## config.mk

```make
export PLATFORM = ihp-sg13g2
export DESIGN_NAME = adaptive_mode_scheduler
export DESIGN_NICKNAME = d
export VERILOG_FILES = /design/src/rtl/adaptive_mode_scheduler.sv
export SDC_FILE = /design/constraint.sdc
export NUM_CORES = 1
export LEC_CHECK = 0
export BUFFER_PORTS_ARGS = -buffer_cell sg13g2_buf_4
export CAP_MARGIN = 20
export CORE_UTILIZATION = 29
export DETAILED_ROUTE_END_ITERATION = 10
export HOLD_SLACK_MARGIN = 0.06
export PLACE_DENSITY = 0.52
export SLEW_MARGIN = 20
export SYNTH_ARGS = -nofsm -noshare
export SYNTH_HDL_FRONTEND = slang
export SYNTH_SLANG_ARGS = --single-unit
```

## constraint.sdc

```tcl
create_clock -name clk -period 1.5 [get_ports clk]
set_input_delay 0.15 -clock clk [delete_from_list [all_inputs] [get_ports clk]]
set_output_delay 0.15 -clock clk [all_outputs]
set_load 0.01 [all_outputs]
```

## src/rtl/adaptive_mode_scheduler.sv

```systemverilog
// Chooses LowPower/HighPerf mode from windowed issue activity with hysteresis and SW override.
// Latency: decision at cycle T -> issue stalled T+1..T+DRAIN_CYCLES+1, new mode at T+DRAIN_CYCLES+2.
// Backpressure: issue_stall holds upstream issue for the whole drain/switch sequence.
module adaptive_mode_scheduler #(
    parameter int WINDOW_LEN   = 64,
    parameter int HI_THRESH    = 48,
    parameter int LO_THRESH    = 16,
    parameter int HOLD_WINDOWS = 2,
    parameter int DRAIN_CYCLES = 4
) (
    input  logic       clk,
    input  logic       rst_n,
    input  logic       valid_in,
    input  logic       mode_req_en,
    input  logic       mode_req,
    output logic       mode,
    output logic       issue_stall,
    output logic       switching,
    output logic [7:0] switch_count
);

    localparam int AW = $clog2(WINDOW_LEN + 1);
    localparam int WW = (WINDOW_LEN > 1) ? $clog2(WINDOW_LEN) : 1;
    localparam int SW = $clog2(HOLD_WINDOWS + 1);
    localparam int DW = $clog2(DRAIN_CYCLES + 1);

    typedef enum logic [1:0] {LP_RUN, HP_RUN, DRAIN, SWITCH} state_t;

    state_t        state;
    logic [WW-1:0] win_cnt;
    logic [AW-1:0] act_cnt;
    logic [SW-1:0] streak;
    logic [DW-1:0] drain_cnt;

    logic [AW-1:0] act_total;
    logic [SW-1:0] streak_inc;
    logic          win_end;
    logic          busy;
    logic          idle;
    logic          qualify;

    // The evaluation cycle's own valid_in counts toward its window.
    assign act_total  = act_cnt + AW'(valid_in);
    assign win_end    = (win_cnt == WW'(WINDOW_LEN - 1));
    assign busy       = (act_total >= AW'(HI_THRESH));
    assign idle       = (act_total <= AW'(LO_THRESH));
    assign qualify    = (state == LP_RUN) ? busy : idle;
    assign streak_inc = streak + SW'(1);

    always_ff @(posedge clk or negedge rst_n) begin
        if (!rst_n) begin
            state        <= LP_RUN;
            win_cnt      <= '0;
            act_cnt      <= '0;
            streak       <= '0;
            drain_cnt    <= '0;
            mode         <= 1'b0;
            issue_stall  <= 1'b0;
            switching    <= 1'b0;
            switch_count <= '0;
        end else begin
            case (state)
                LP_RUN, HP_RUN: begin
                    if (mode_req_en) begin
                        // Override freezes the measurement so a later auto decision starts fresh.
                        win_cnt <= '0;
                        act_cnt <= '0;
                        streak  <= '0;
                        if (mode_req != mode) begin
                            state       <= DRAIN;
                            drain_cnt   <= '0;
                            issue_stall <= 1'b1;
                            switching   <= 1'b1;
                        end
                    end else if (win_end) begin
                        win_cnt <= '0;
                        act_cnt <= '0;
                        if (qualify) begin
                            if (streak_inc == SW'(HOLD_WINDOWS)) begin
                                state       <= DRAIN;
                                drain_cnt   <= '0;
                                streak      <= '0;
                                issue_stall <= 1'b1;
                                switching   <= 1'b1;
                            end else begin
                                streak <= streak_inc;
                            end
                        end else begin
                            streak <= '0;
                        end
                    end else begin
                        win_cnt <= win_cnt + WW'(1);
                        act_cnt <= act_total;
                    end
                end
                DRAIN: begin
                    if (drain_cnt == DW'(DRAIN_CYCLES - 1)) begin
                        state     <= SWITCH;
                        drain_cnt <= '0;
                    end else begin
                        drain_cnt <= drain_cnt + DW'(1);
                    end
                end
                SWITCH: begin
                    mode        <= ~mode;
                    state       <= mode ? LP_RUN : HP_RUN;
                    issue_stall <= 1'b0;
                    switching   <= 1'b0;
                    win_cnt     <= '0;
                    act_cnt     <= '0;
                    streak      <= '0;
                    if (switch_count != 8'hFF) begin
                        switch_count <= switch_count + 8'd1;
                    end
                end
                default: begin
                    state <= LP_RUN;
                end
            endcase
        end
    end

endmodule

```

## ihp-sg13g2_excerpts/config.mk

```make
# Excerpt of ihp-sg13g2/config.mk
# The design's config.mk overrides what is set with ?=.
export DONT_USE_CELLS += \
sg13g2_lgcp_1 \
sg13g2_sighold \
sg13g2_slgcp_1 \
sg13g2_dfrbp_2
export IO_PLACER_V ?= Metal2
export IO_PLACER_H ?= Metal3
export CORE_MARGIN ?= 17.5
export PLACE_DENSITY ?= 0.65
export MIN_ROUTING_LAYER    ?= Metal2
export MAX_ROUTING_LAYER    ?= Metal5
```

## ihp-sg13g2_excerpts/tech.lef

```lef
# Excerpt of ihp-sg13g2/lef/sg13g2_tech.lef
LAYER Metal2
  TYPE ROUTING ;
  DIRECTION VERTICAL ;
  PITCH 0.48 ;
  WIDTH 0.20 ;
END Metal2
LAYER Metal3
  TYPE ROUTING ;
  DIRECTION HORIZONTAL ;
  PITCH 0.42 ;
  WIDTH 0.20 ;
END Metal3
LAYER Metal4
  TYPE ROUTING ;
  DIRECTION VERTICAL ;
  PITCH 0.48 ;
  WIDTH 0.20 ;
END Metal4
LAYER Metal5
  TYPE ROUTING ;
  DIRECTION HORIZONTAL ;
  PITCH 0.42 ;
  WIDTH 0.20 ;
END Metal5
# Excerpt of ihp-sg13g2/lef/sg13g2_stdcell.lef
SITE CoreSite
  CLASS CORE ;
  SIZE 0.48 BY 3.78 ;
END CoreSite
```

## ihp-sg13g2_excerpts/setRC.tcl

```tcl
# Excerpt of ihp-sg13g2/setRC.tcl
# Resistance in kohm and capacitance in pF, per um of wire. Final timing uses extracted values instead.
set_layer_rc -layer Metal2 -resistance 2.53519E-03 -capacitance 1.69121E-04
set_layer_rc -layer Metal3 -resistance 1.54329E-03 -capacitance 1.82832E-04
set_layer_rc -layer Metal4 -resistance 6.31424E-04 -capacitance 1.66454E-04
set_layer_rc -layer Metal5 -resistance 6.84051E-04 -capacitance 8.57431E-05
set_wire_rc -signal -resistance 2.07259E-03 -capacitance 1.73072E-04
set_wire_rc -clock -resistance 2.48603E-03 -capacitance 1.44812E-04
```

## ihp-sg13g2_excerpts/cells.lib

```liberty
/* Parts of the Liberty data used for synthesis and timing (excerpt, values as in the source).
   Cells: for some kinds of gate, the type with the most instances after synthesis (run 1). It also
   covers part of the worst setup path after layout (run 1). Delay tables are given for some arcs of
   that path. Where several tables fit an arc's edges, the slowest sets its delay; tables that set
   no delay on this path are left out. Other cells, attributes and tables are omitted. */
/* ihp-sg13g2/lib/sg13g2_stdcell_typ_1p20V_25C.lib */
library (sg13g2_stdcell_typ_1p20V_25C) {
  delay_model : table_lookup;
  capacitive_load_unit (1,pf);
  leakage_power_unit : "1pW";
  time_unit : "1ns";
  voltage_unit : "1V";
  nom_temperature : 25;
  nom_voltage : 1.2;
  operating_conditions (sg13g2_stdcell_typ_1p20V_25C) {
    process : 1;
    temperature : 25;
    voltage : 1.2;
  }
  lu_table_template (TIMING_DELAY_7x7ds1) {
    variable_1 : input_net_transition;
    variable_2 : total_output_net_capacitance;
  }
  cell (sg13g2_a221oi_1) {
    area : 14.5152;
    pin (Y) {
      direction : "output";
      function : "!((A1*A2)+(B1*B2)+C1)";
      timing () {
        related_pin : "A1";
        timing_sense : negative_unate;
        timing_type : combinational;
        when : "(A2 * !B1 * !B2 * !C1)";
        cell_fall (TIMING_DELAY_7x7ds1) {
          index_1 ("0.0186, 0.0966, 0.174, 0.3294, 0.6408, 1.263, 2.5074");
          index_2 ("0.001, 0.0234, 0.039, 0.0648, 0.108, 0.18, 0.3");
          values ( \
            "0.0513112, 0.151401, 0.216943, 0.323935, 0.502083, 0.797444, 1.28912", \
            "0.0874307, 0.193523, 0.25923, 0.36619, 0.54412, 0.839857, 1.33134", \
            "0.111719, 0.232021, 0.300224, 0.408135, 0.586031, 0.881494, 1.37388", \
            "0.147314, 0.294523, 0.372509, 0.488092, 0.669152, 0.964636, 1.45568", \
            "0.197578, 0.389442, 0.485829, 0.623048, 0.824796, 1.13196, 1.62447", \
            "0.264848, 0.524419, 0.650969, 0.827479, 1.07415, 1.42764, 1.95458", \
            "0.351872, 0.70733, 0.880998, 1.11602, 1.44133, 1.88687, 2.51316" \
          );
        }
      }
    }
    pin (A1) {
      direction : "input";
      capacitance : 0.00296655;
      rise_capacitance : 0.00294125;
      fall_capacitance : 0.00299185;
    }
    pin (A2) {
      direction : "input";
      capacitance : 0.00300247;
      rise_capacitance : 0.00305076;
      fall_capacitance : 0.00295419;
    }
    pin (B1) {
      direction : "input";
      capacitance : 0.00292453;
      rise_capacitance : 0.00291621;
      fall_capacitance : 0.00293285;
    }
    pin (B2) {
      direction : "input";
      capacitance : 0.00302059;
      rise_capacitance : 0.00308525;
      fall_capacitance : 0.00295594;
    }
    pin (C1) {
      direction : "input";
      capacitance : 0.0028559;
      rise_capacitance : 0.00293337;
      fall_capacitance : 0.00277843;
    }
  }
  cell (sg13g2_dfrbpq_1) {
    area : 48.9888;
    cell_leakage_power : 510.516;
    pin (Q) {
      direction : "output";
      function : "IQ";
    }
    pin (CLK) {
      direction : "input";
      capacitance : 0.00276968;
      rise_capacitance : 0.00296935;
      fall_capacitance : 0.00253673;
    }
    pin (D) {
      direction : "input";
      capacitance : 0.00141962;
      rise_capacitance : 0.00140953;
      fall_capacitance : 0.00142972;
    }
    pin (RESET_B) {
      direction : "input";
      capacitance : 0.00508666;
      rise_capacitance : 0.00509659;
      fall_capacitance : 0.00507838;
    }
    ff (IQ,IQN) {
      clear : "RESET_B'";
      clocked_on : "CLK";
      next_state : "D";
    }
  }
  cell (sg13g2_inv_1) {
    area : 5.4432;
    cell_leakage_power : 63.0032;
    pin (Y) {
      direction : "output";
      function : "!(A)";
    }
    pin (A) {
      direction : "input";
      capacitance : 0.00286745;
      rise_capacitance : 0.0029192;
      fall_capacitance : 0.00281571;
    }
  }
  cell (sg13g2_nand2_1) {
    area : 7.2576;
    cell_leakage_power : 81.2456;
    pin (Y) {
      direction : "output";
      function : "!(A*B)";
    }
    pin (A) {
      direction : "input";
      capacitance : 0.00288593;
      rise_capacitance : 0.00292764;
      fall_capacitance : 0.00284422;
    }
    pin (B) {
      direction : "input";
      capacitance : 0.00297812;
      rise_capacitance : 0.00309603;
      fall_capacitance : 0.0028602;
    }
  }
  cell (sg13g2_nand4_1) {
    area : 10.8864;
    pin (Y) {
      direction : "output";
      function : "!(A*B*C*D)";
      timing () {
        related_pin : "A";
        timing_sense : negative_unate;
        timing_type : combinational;
        cell_fall (TIMING_DELAY_7x7ds1) {
          index_1 ("0.0186, 0.0966, 0.174, 0.3294, 0.6408, 1.263, 2.5074");
          index_2 ("0.001, 0.0234, 0.039, 0.0648, 0.108, 0.18, 0.3");
          values ( \
            "0.0571422, 0.23621, 0.358715, 0.560983, 0.899797, 1.46363, 2.40448", \
            "0.0832838, 0.269501, 0.392465, 0.595222, 0.934148, 1.49842, 2.43911", \
            "0.101703, 0.302745, 0.426483, 0.629321, 0.968394, 1.53301, 2.47339", \
            "0.128065, 0.362824, 0.492718, 0.69756, 1.03638, 1.60097, 2.54196", \
            "0.166688, 0.458366, 0.607765, 0.829731, 1.17673, 1.74079, 2.68016", \
            "0.222943, 0.598115, 0.783269, 1.04512, 1.43144, 2.02012, 2.9652", \
            "0.306275, 0.798252, 1.03454, 1.36326, 1.83016, 2.50546, 3.51282" \
          );
        }
      }
    }
    pin (A) {
      direction : "input";
      capacitance : 0.00287103;
      rise_capacitance : 0.00290247;
      fall_capacitance : 0.00283958;
    }
    pin (B) {
      direction : "input";
      capacitance : 0.00301034;
      rise_capacitance : 0.00310698;
      fall_capacitance : 0.00291369;
    }
    pin (C) {
      direction : "input";
      capacitance : 0.00302907;
      rise_capacitance : 0.00313842;
      fall_capacitance : 0.00291972;
    }
    pin (D) {
      direction : "input";
      capacitance : 0.00299934;
      rise_capacitance : 0.00312127;
      fall_capacitance : 0.00287742;
    }
  }
  cell (sg13g2_o21ai_1) {
    area : 9.072;
    cell_leakage_power : 126.64;
    pin (Y) {
      direction : "output";
      function : "!((A1+A2)*B1)";
    }
    pin (A1) {
      direction : "input";
      capacitance : 0.00337155;
      rise_capacitance : 0.00346418;
      fall_capacitance : 0.00327892;
    }
    pin (A2) {
      direction : "input";
      capacitance : 0.0033406;
      rise_capacitance : 0.00352754;
      fall_capacitance : 0.00315366;
    }
    pin (B1) {
      direction : "input";
      capacitance : 0.00320963;
      rise_capacitance : 0.00329962;
      fall_capacitance : 0.00311964;
    }
  }
}
```

[Use of the excerpt's cells after synthesis (run 1)]
Cells by type
  dfrbpq_1: count 30, area 1469.7 sq um
  o21ai_1: count 27, area 244.9 sq um
  nand2_1: count 18, area 130.6 sq um
  inv_1: count 11, area 59.9 sq um
  a221oi_1: count 3, area 43.5 sq um
  nand4_1: count 3, area 32.7 sq um
  types not in the excerpt (25): count 86, area 957.8 sq um
  total: count 178, area 2939.1 sq um

[Worst setup path after layout (run 1), arc by arc]
Extracted parasitics: loads include the wires, and delays are computed at the effective capacitance, not at the whole load.
Start of the path
  kind: reg2reg
  clock arrival at the launching flip-flop: 0.2194 ns
Arcs
  dfrbpq_1: timing arc CLK to Q, edges rise to rise, input wire delay 0.0000 ns, slew at the input 0.0394 ns, output load 0.0262 pF, arc delay 0.2394 ns
  nand4_1: timing arc A to Y, edges rise to fall, input wire delay 0.0005 ns, slew at the input 0.1123 ns, output load 0.0178 pF, arc delay 0.2291 ns
  nor2_2: timing arc A to Y, edges fall to rise, input wire delay 0.0002 ns, slew at the input 0.2275 ns, output load 0.0178 pF, arc delay 0.1502 ns
  a221oi_1: timing arc A1 to Y, edges rise to fall, input wire delay 0.0002 ns, slew at the input 0.1117 ns, output load 0.0339 pF, arc delay 0.2453 ns
  nor2b_1: timing arc B_N to Y, edges fall to fall, input wire delay 0.0001 ns, slew at the input 0.2318 ns, output load 0.0032 pF, arc delay 0.1293 ns
  a221oi_1: timing arc C1 to Y, edges fall to rise, input wire delay 0.0000 ns, slew at the input 0.0311 ns, output load 0.0027 pF, arc delay 0.0783 ns
At the end point
  arrival time: 1.2920 ns
  data required time: 1.5786 ns
  setup slack: 0.2866 ns

==> out/metrics.csv, run 1 <==
stage,metric,value,unit
sta,Period minus WS final,1.21,ns
grt,vias in the first global route,1394,
critical_path,worst r2r dst,switching,
sta,Fmax,0.824,GHz
power_and_ir_drop,combinational group share of total power,0.265,
sta,final setup fails,0,
placement,I/O Buffers,15,
critical_path,critical path capture point,switching,
placement,HPWL Detailed,3490,um
placement,gpl congestion,0.436,
cts,H-tree level count,3,
sta,normalized max-slew margin,0.809,
critical_path,CP Launch Point,win_cnt[0],
status,status,completed,
grt,largest net degree at the start of global routing,9,
critical_path,R2R cell count,5,
hold_path,HP Class,input port to register,
critical_path,Setup crit end kind,register,
cts,CTS tree,built,
critical_path,crit-path max cell delay,0.25,ns
critical_path,largest delay contributor family on the critical path,simple AND/OR/NAND/NOR gates,
synth,"Seq/Total Area, Yosys",0.500,
die,Initial Util,0.298,
cts,CTS max path bufs,2,
synth,Syn Inst Count,178,
final_layout,Final #Nets,213,
sta,final setup skew,0.00468,ns
final_layout,Antenna Cells,0,
synth,Syn Area/Cell,16.5,um2
routing,DR vias,1299,
routing,Detailed Route WL,4760,um
critical_path,Worst Path Max Fanout,7,
power_and_ir_drop,switching fraction of total power,0.271,
die,row count,26,
cts,Root Buffer,buf_4,
cts,post_cts resized,0,
critical_path,R2R Path Start,win_cnt[0],
die,IO Count,16,
critical_path,cells along the critical path,nand4_1 > nor2_2 > a221oi_1 > nor2b_1 > a221oi_1,
final_layout,Layout area overhead,12.2,%
sta,max-slew violations,0,
synth,post-synthesis cell area,2940,um2
routing,Vias/cell,6.25,
cts,CTS buffer count,9,
routing,Post-DRT Antenna Nets,0,
synth,post-synth cell types,31,
routing,DRC violations left,0,
power_and_ir_drop,Clock Power Share,0.159,
cts,worst-skew pair later-pin latency,0.22,ns
critical_path,R2R Setup Slk,0.29,ns
grt,gr usage total,0.0399,
critical_path,Worst path most repeated cell,a221oi_1,
cts,Sink Count,30,
grt,total grt overflow,0,
cts,Post-CTS Setup Bufs,0,
synth,yosys synthesis warning count,1,
die,total die area,18400,um2
sta,RSZ-0062 raised after global routing,false,
routing,First-pass DRT Iterations,4,
synth,simple-gate share of the synthesized area,0.213,
synth,syn_nets,183,
synth,XOR/XNOR share of the synthesized area,0.0642,
sta,period utilisation layout,0.809,
critical_path,startpoint types,register,
power_and_ir_drop,Reg power frac,0.576,
sta,slew at the pin closest to its max-slew limit,0.480,ns
synth,Compound-Gate Fraction of Synth Area,0.160,
critical_path,slowest CP cell,a221oi_1,
power_and_ir_drop,Lkg Pwr,422,nW
synth,multiplexer area fraction after synthesis,0.0130,
die,Die Y,136,um
grt,first-pass GRT wire length,8060,um
die,TAP cells,0,
power_and_ir_drop,Psw,0.708,mW
critical_path,CP Data Required Time,1.58,ns
die,Die Width,136,um
critical_path,WP depth,5,
power_and_ir_drop,Peak VDD IR,0.00267,V
routing,Initial DRC Count,47,
cts,Worst-path clk slew,0.04,ns
critical_path,crit path DAT,1.29,ns
critical_path,Worst Path Buf+Inv,0,
sta,final setup TNS,0,ns
sta,pins over their fanout limit,0,
final_layout,fraction of layout cells with a size suffix above 1,0.149,
synth,"FF+latch count, synth",30,
power_and_ir_drop,Cell Int Power,1.90,mW
sta,Fin. Hold Viols,0,
cts,number of hold buffers added after cts,0,
critical_path,critical path type,register to register,
die,core footprint,9860,um2
routing,WL/cell,22.9,um
grt,antenna violations before repair,0,
flow_run,Max Cap Violations,0,
power_and_ir_drop,Power Density,791,nW/um2
sta,worst hold slack,0.125,ns
synth,largest family of logic cells by synthesized area,simple AND/OR/NAND/NOR gates,
-- registers in the layout, indices dropped and copies added (netlist names) --
register / cells
drain_cnt: 3
streak: 2
switching: 1
mode: 1
act_cnt: 7
state: 2
win_cnt: 6
switch_count: 8
-- layout by cell type (no fill, tap or decap), drive strengths merged --
| cell type | count |
|---|---|
| nor2 | 12 |
| and4 | 6 |
| dfrbpq | 30 |
| nand4 | 3 |
| and3 | 1 |
| a221oi | 3 |
| and2 | 4 |
| xor2 | 3 |
| nor3 | 2 |
| nand2b | 2 |
| a21o | 3 |
| nand2 | 18 |
| nand3 | 12 |
| o21ai | 27 |
| nor4 | 1 |
| buf | 36 |
| nor2b | 2 |
| inv | 13 |
| a21oi | 8 |
| or2 | 3 |
| a22oi | 6 |
| mux2 | 2 |
| xnor2 | 10 |
| or4 | 1 |
-- through the flow --
step	util	area, um2	worst slack (ns)	cells	total power [mW]
after global placement	0.320	3160	0.307	197	2.21
after detailed placement	0.320	3160	0.319	197	2.21
after global routing	0.335	3300	0.162	208	2.77
final	0.335	3300	0.287	208	2.61
after CTS	0.335	3300	0.304	208	2.63
after floorplan	-	2940	0.427	178	1.95
-- kinds of logic (layout without fill, tap and decap cells) --
logic type             Yosys count  count (layout)
XOR/XNOR                        13              13
buffers and inverters           19              49
multiplexers                     2               2
flip-flops                      30              30
AND/OR/NAND/NOR                 67              67
AO/OA/AOI/OAI                   47              47
-- worst register-to-register path, stage delays in order, from the launching register on --
cell,delay (ns)
dfrbpq_1,0.24
nand4_1,0.23
nor2_2,0.15
a221oi_1,0.25
nor2b_1,0.13
a221oi_1,0.08
-- layer usage --
metal | wire, um | GRT usage | vias up | share of wire
Metal2 | 2470 | 0.0982 | 568 | 0.52
Metal5 | 0 | 0 | - | 0
Metal4 | 60 | 0 | 0 | 0.013
Metal1 | - | - | 712 | -
Metal3 | 2240 | 0.0649 | 19 | 0.47
-- Yosys cell counts --
master | number | area (um2)
and2_1 | 4 | 36.3
buf_2 | 3 | 27.2
o21ai_1 | 27 | 245
a22oi_1 | 6 | 65.1
xor2_1 | 3 | 43.5
buf_8 | 1 | 23.6
nor2b_1 | 2 | 18.1
xnor2_1 | 10 | 145
and3_1 | 1 | 12.7
a21oi_2 | 1 | 14.5
nor3_1 | 2 | 18.1
nor2_2 | 3 | 32.7
or2_1 | 2 | 18.1
nor4_2 | 1 | 21.8
or4_1 | 1 | 14.5
mux2_1 | 1 | 18.1
nand2_1 | 18 | 131
a21o_1 | 3 | 38.1
inv_1 | 11 | 59.9
a21oi_1 | 7 | 63.5
or2_2 | 1 | 10.9
nand4_1 | 3 | 32.7
nand2b_1 | 2 | 18.1
buf_1 | 3 | 21.8
dfrbpq_1 | 30 | 1470
nand3_1 | 12 | 109
a221oi_1 | 3 | 43.5
nor2_1 | 9 | 65.3
buf_4 | 1 | 14.5
and4_1 | 6 | 87.1
mux2_2 | 1 | 20.0
-- how the worst min path moves through the flow --
stage | cells after the start | slack, ns | start | end
3_3_place_gp | 1 | 0.28 | switch_count[3] | switch_count[3]
5_1_grt | 3 | 0.12 | valid_in | act_cnt[0]
4_1_cts | 3 | 0.12 | valid_in | act_cnt[0]
2_1_floorplan | 0 | 0.25 | rst_n | act_cnt[0]
6_report | 3 | 0.13 | valid_in | act_cnt[0]
3_5_place_dp | 1 | 0.29 | switch_count[3] | switch_count[3]
-- layout make-up --
class,instances,area [um2]
timing repair buffer,27,305
clock inverter,2,10.9
fill,657,6560
inverter,11,59.9
clock buffer,9,131
multi-input combinational,129,1320
sequential,30,1470
-- power groups by stage --
stage	Sequential (mW)	Combinational, mW	Clock (mW)
final	1.50	0.692	0.414
after global routing	1.53	0.778	0.462
after CTS	1.50	0.702	0.429
after detailed placement	1.52	0.698	0
after global placement	1.51	0.699	0
after floorplan	1.49	0.467	0
(Power assumes the default switching activity.)
==> inputs of run 2 (changes only) <==
- PLACE_DENSITY: 0.52 -> 0.54
- clock period: 1.5 -> 1.02 ns (I/O delays scaled with it)
==> out/metrics.csv, run 2 (same netlist as run 1, synthesis figures left out) <==
stage,metric,value,unit
die,Die Y,136,um
power_and_ir_drop,combinational group share of total power,0.330,
sta,normalized max-slew margin,0.912,
routing,DR vias,1428,
power_and_ir_drop,Peak VDD IR,0.0120,V
status,status,"complete, but fails checks",
power_and_ir_drop,Power Density,1130,nW/um2
routing,First-pass DRT Iterations,4,
sta,slew at the pin closest to its max-slew limit,0.220,ns
final_layout,"commonest cells after routing, fill and taps aside","buf_1, buf_4, o21ai_1",
cts,Sink Count,30,
power_and_ir_drop,Clock Power Share,0.163,
grt,vias in the first global route,1488,
cts,number of hold buffers added after cts,0,
critical_path,startpoint types,register,
placement,HPWL Detailed,3840,um
die,TAP cells,0,
hold_path,HP Class,input port to asynchronous set/reset pin,
grt,gr usage total,0.0432,
flow_run,Max Cap Violations,0,
sta,worst hold slack,0.0939,ns
die,Die Width,136,um
critical_path,R2R Setup Slk,-0.04,ns
routing,Post-DRT Antenna Nets,0,
routing,DR WL Metal4,27,um
cts,H-tree level count,3,
sta,fin worst setup slack,-0.0362,ns
die,total die area,18400,um2
critical_path,Setup crit end kind,register,
cts,Root Buffer,buf_4,
cts,worst-skew pair later-pin latency,0.23,ns
final_layout,Final #Nets,252,
placement,I/O Buffers,15,
final_layout,"commonest non-fill, non-tap cell in the layout",buf_1,
final_layout,fraction of layout cells with a size suffix above 1,0.214,
power_and_ir_drop,Design Power,4.19,mW
critical_path,critical path type,register to register,
final_layout,Fill cells,639,
placement,placed insts,230,
cts,Worst-path clk slew,0.04,ns
critical_path,CP Data Required Time,1.10,ns
grt,total grt overflow,0,
critical_path,Worst Path Max Fanout,4,
final_layout,Layout Cells excl Fill,252,
routing,Vias/cell,5.67,
critical_path,crit path DAT,1.14,ns
final_layout,max FFs per register,8,
power_and_ir_drop,Reg power frac,0.506,
routing,Initial DRC Count,60,
routing,Metal3 WL post-DR,2330,um
sta,period utilisation layout,1.04,
routing,Max Used Layer,Metal4,
final_layout,Antenna Cells,0,
routing,WL/cell,20.9,um
grt,first-pass GRT wire length,8680,um
power_and_ir_drop,switching fraction of total power,0.273,
cts,CTS buffer count,9,
placement,gpl congestion,0.436,
power_and_ir_drop,Lkg Pwr,401,nW
sta,final setup fails,3,
power_and_ir_drop,Cell Int Power,3.05,mW
final_layout,Top reg by flops,switch_count,
sta,RSZ-0062 raised after global routing,true,
routing,sum of routed wire segments on Metal2,2910,um
status,failing checks,setup timing,
final_layout,Layout area overhead,26.2,%
cts,CTS tree,built,
critical_path,R2R cell count,5,
die,core footprint,9860,um2
routing,DRC violations left,0,
die,Initial Util,0.298,
grt,largest net degree at the start of global routing,9,
sta,Fmax,0.947,GHz
grt,antenna violations before repair,0,
final_layout,top flop regs,"switch_count x8, act_cnt x7, win_cnt x6",
sta,pins over their fanout limit,0,
power_and_ir_drop,Psw,1.15,mW
die,row count,26,
die,IO Count,16,
sta,Fin. Hold Viols,0,
sta,max-slew violations,0,
cts,CTS max path bufs,2,
sta,Period minus WS final,1.06,ns
routing,Detailed Route WL,5260,um
sta,final setup skew,0.00504,ns
==> run 2: cell count changes in the layout (fill, tap and decap cells not counted), sizes merged <==
cell,change
buf,+44
==> run 2: final timing paths <==
path | endpoint | start
worst max-delay path | switching | act_cnt[1]
worst min-delay path | win_cnt[1] | rst_n
worst max register to register | switching | act_cnt[1]
worst min register to register | drain_cnt[2] | drain_cnt[2]
max in group asynchronous | switch_count[3] | rst_n
min in group clk | switching | mode_req_en
==> run 2: through the flow <==
stage	setup slack (ns)	setup TNS, ns	area [um2]	util
floorplan	-0.0106	-0.0202	2940	-
finish	-0.0362	-0.0677	3710	0.376
global route	-0.102	-0.645	3710	0.376
global placement	-0.0350	-0.0628	3450	0.350
detailed placement	-0.0466	-0.206	3450	0.350
CTS	-0.0316	-0.0739	3640	0.369
==> run 2: final cells by class <==
class	count	area [um2]	share of cell area
multi-input combinational	129	1350	0.363
timing repair buffer	66	648	0.175
clock buffer	14	167	0.0450
clock inverter	2	10.9	0.00294
inverter	11	59.9	0.0161
sequential	30	1480	0.398
==> run 2: metal layers <==
layer | up-vias | GRT usage
Metal5 | - | 0
Metal4 | 0 | 0
Metal3 | 10 | 0.0710
Metal2 | 629 | 0.106
Metal1 | 789 | -
==> run 2: power by group through the flow <==
stage	sequential, mW	clock (mW)	combinational [mW]
2_1_floorplan	2.19	0	0.685
3_3_place_gp	2.13	0	1.32
3_5_place_dp	2.13	0	1.34
4_1_cts	2.12	0.706	1.35
5_1_grt	2.15	0.761	1.53
6_report	2.12	0.685	1.38
==> run 2: timing repair <==
| item | CTS | global route |
|---|---|---|
| setup buffers | 1 | 5 |
| gates resized for setup | 1 | 12 |
| endpoints found under the setup margin | 11 | 27 |
| pin swaps | 4 | 13 |
==> run 2: critical path: stages, from the launching register on <==
cell and delay, ns:
dfrbpq_2 0.19, and4_2 0.21, and4_1 0.18, nor4_2 0.05, or2_2 0.16, a221oi_1 0.13
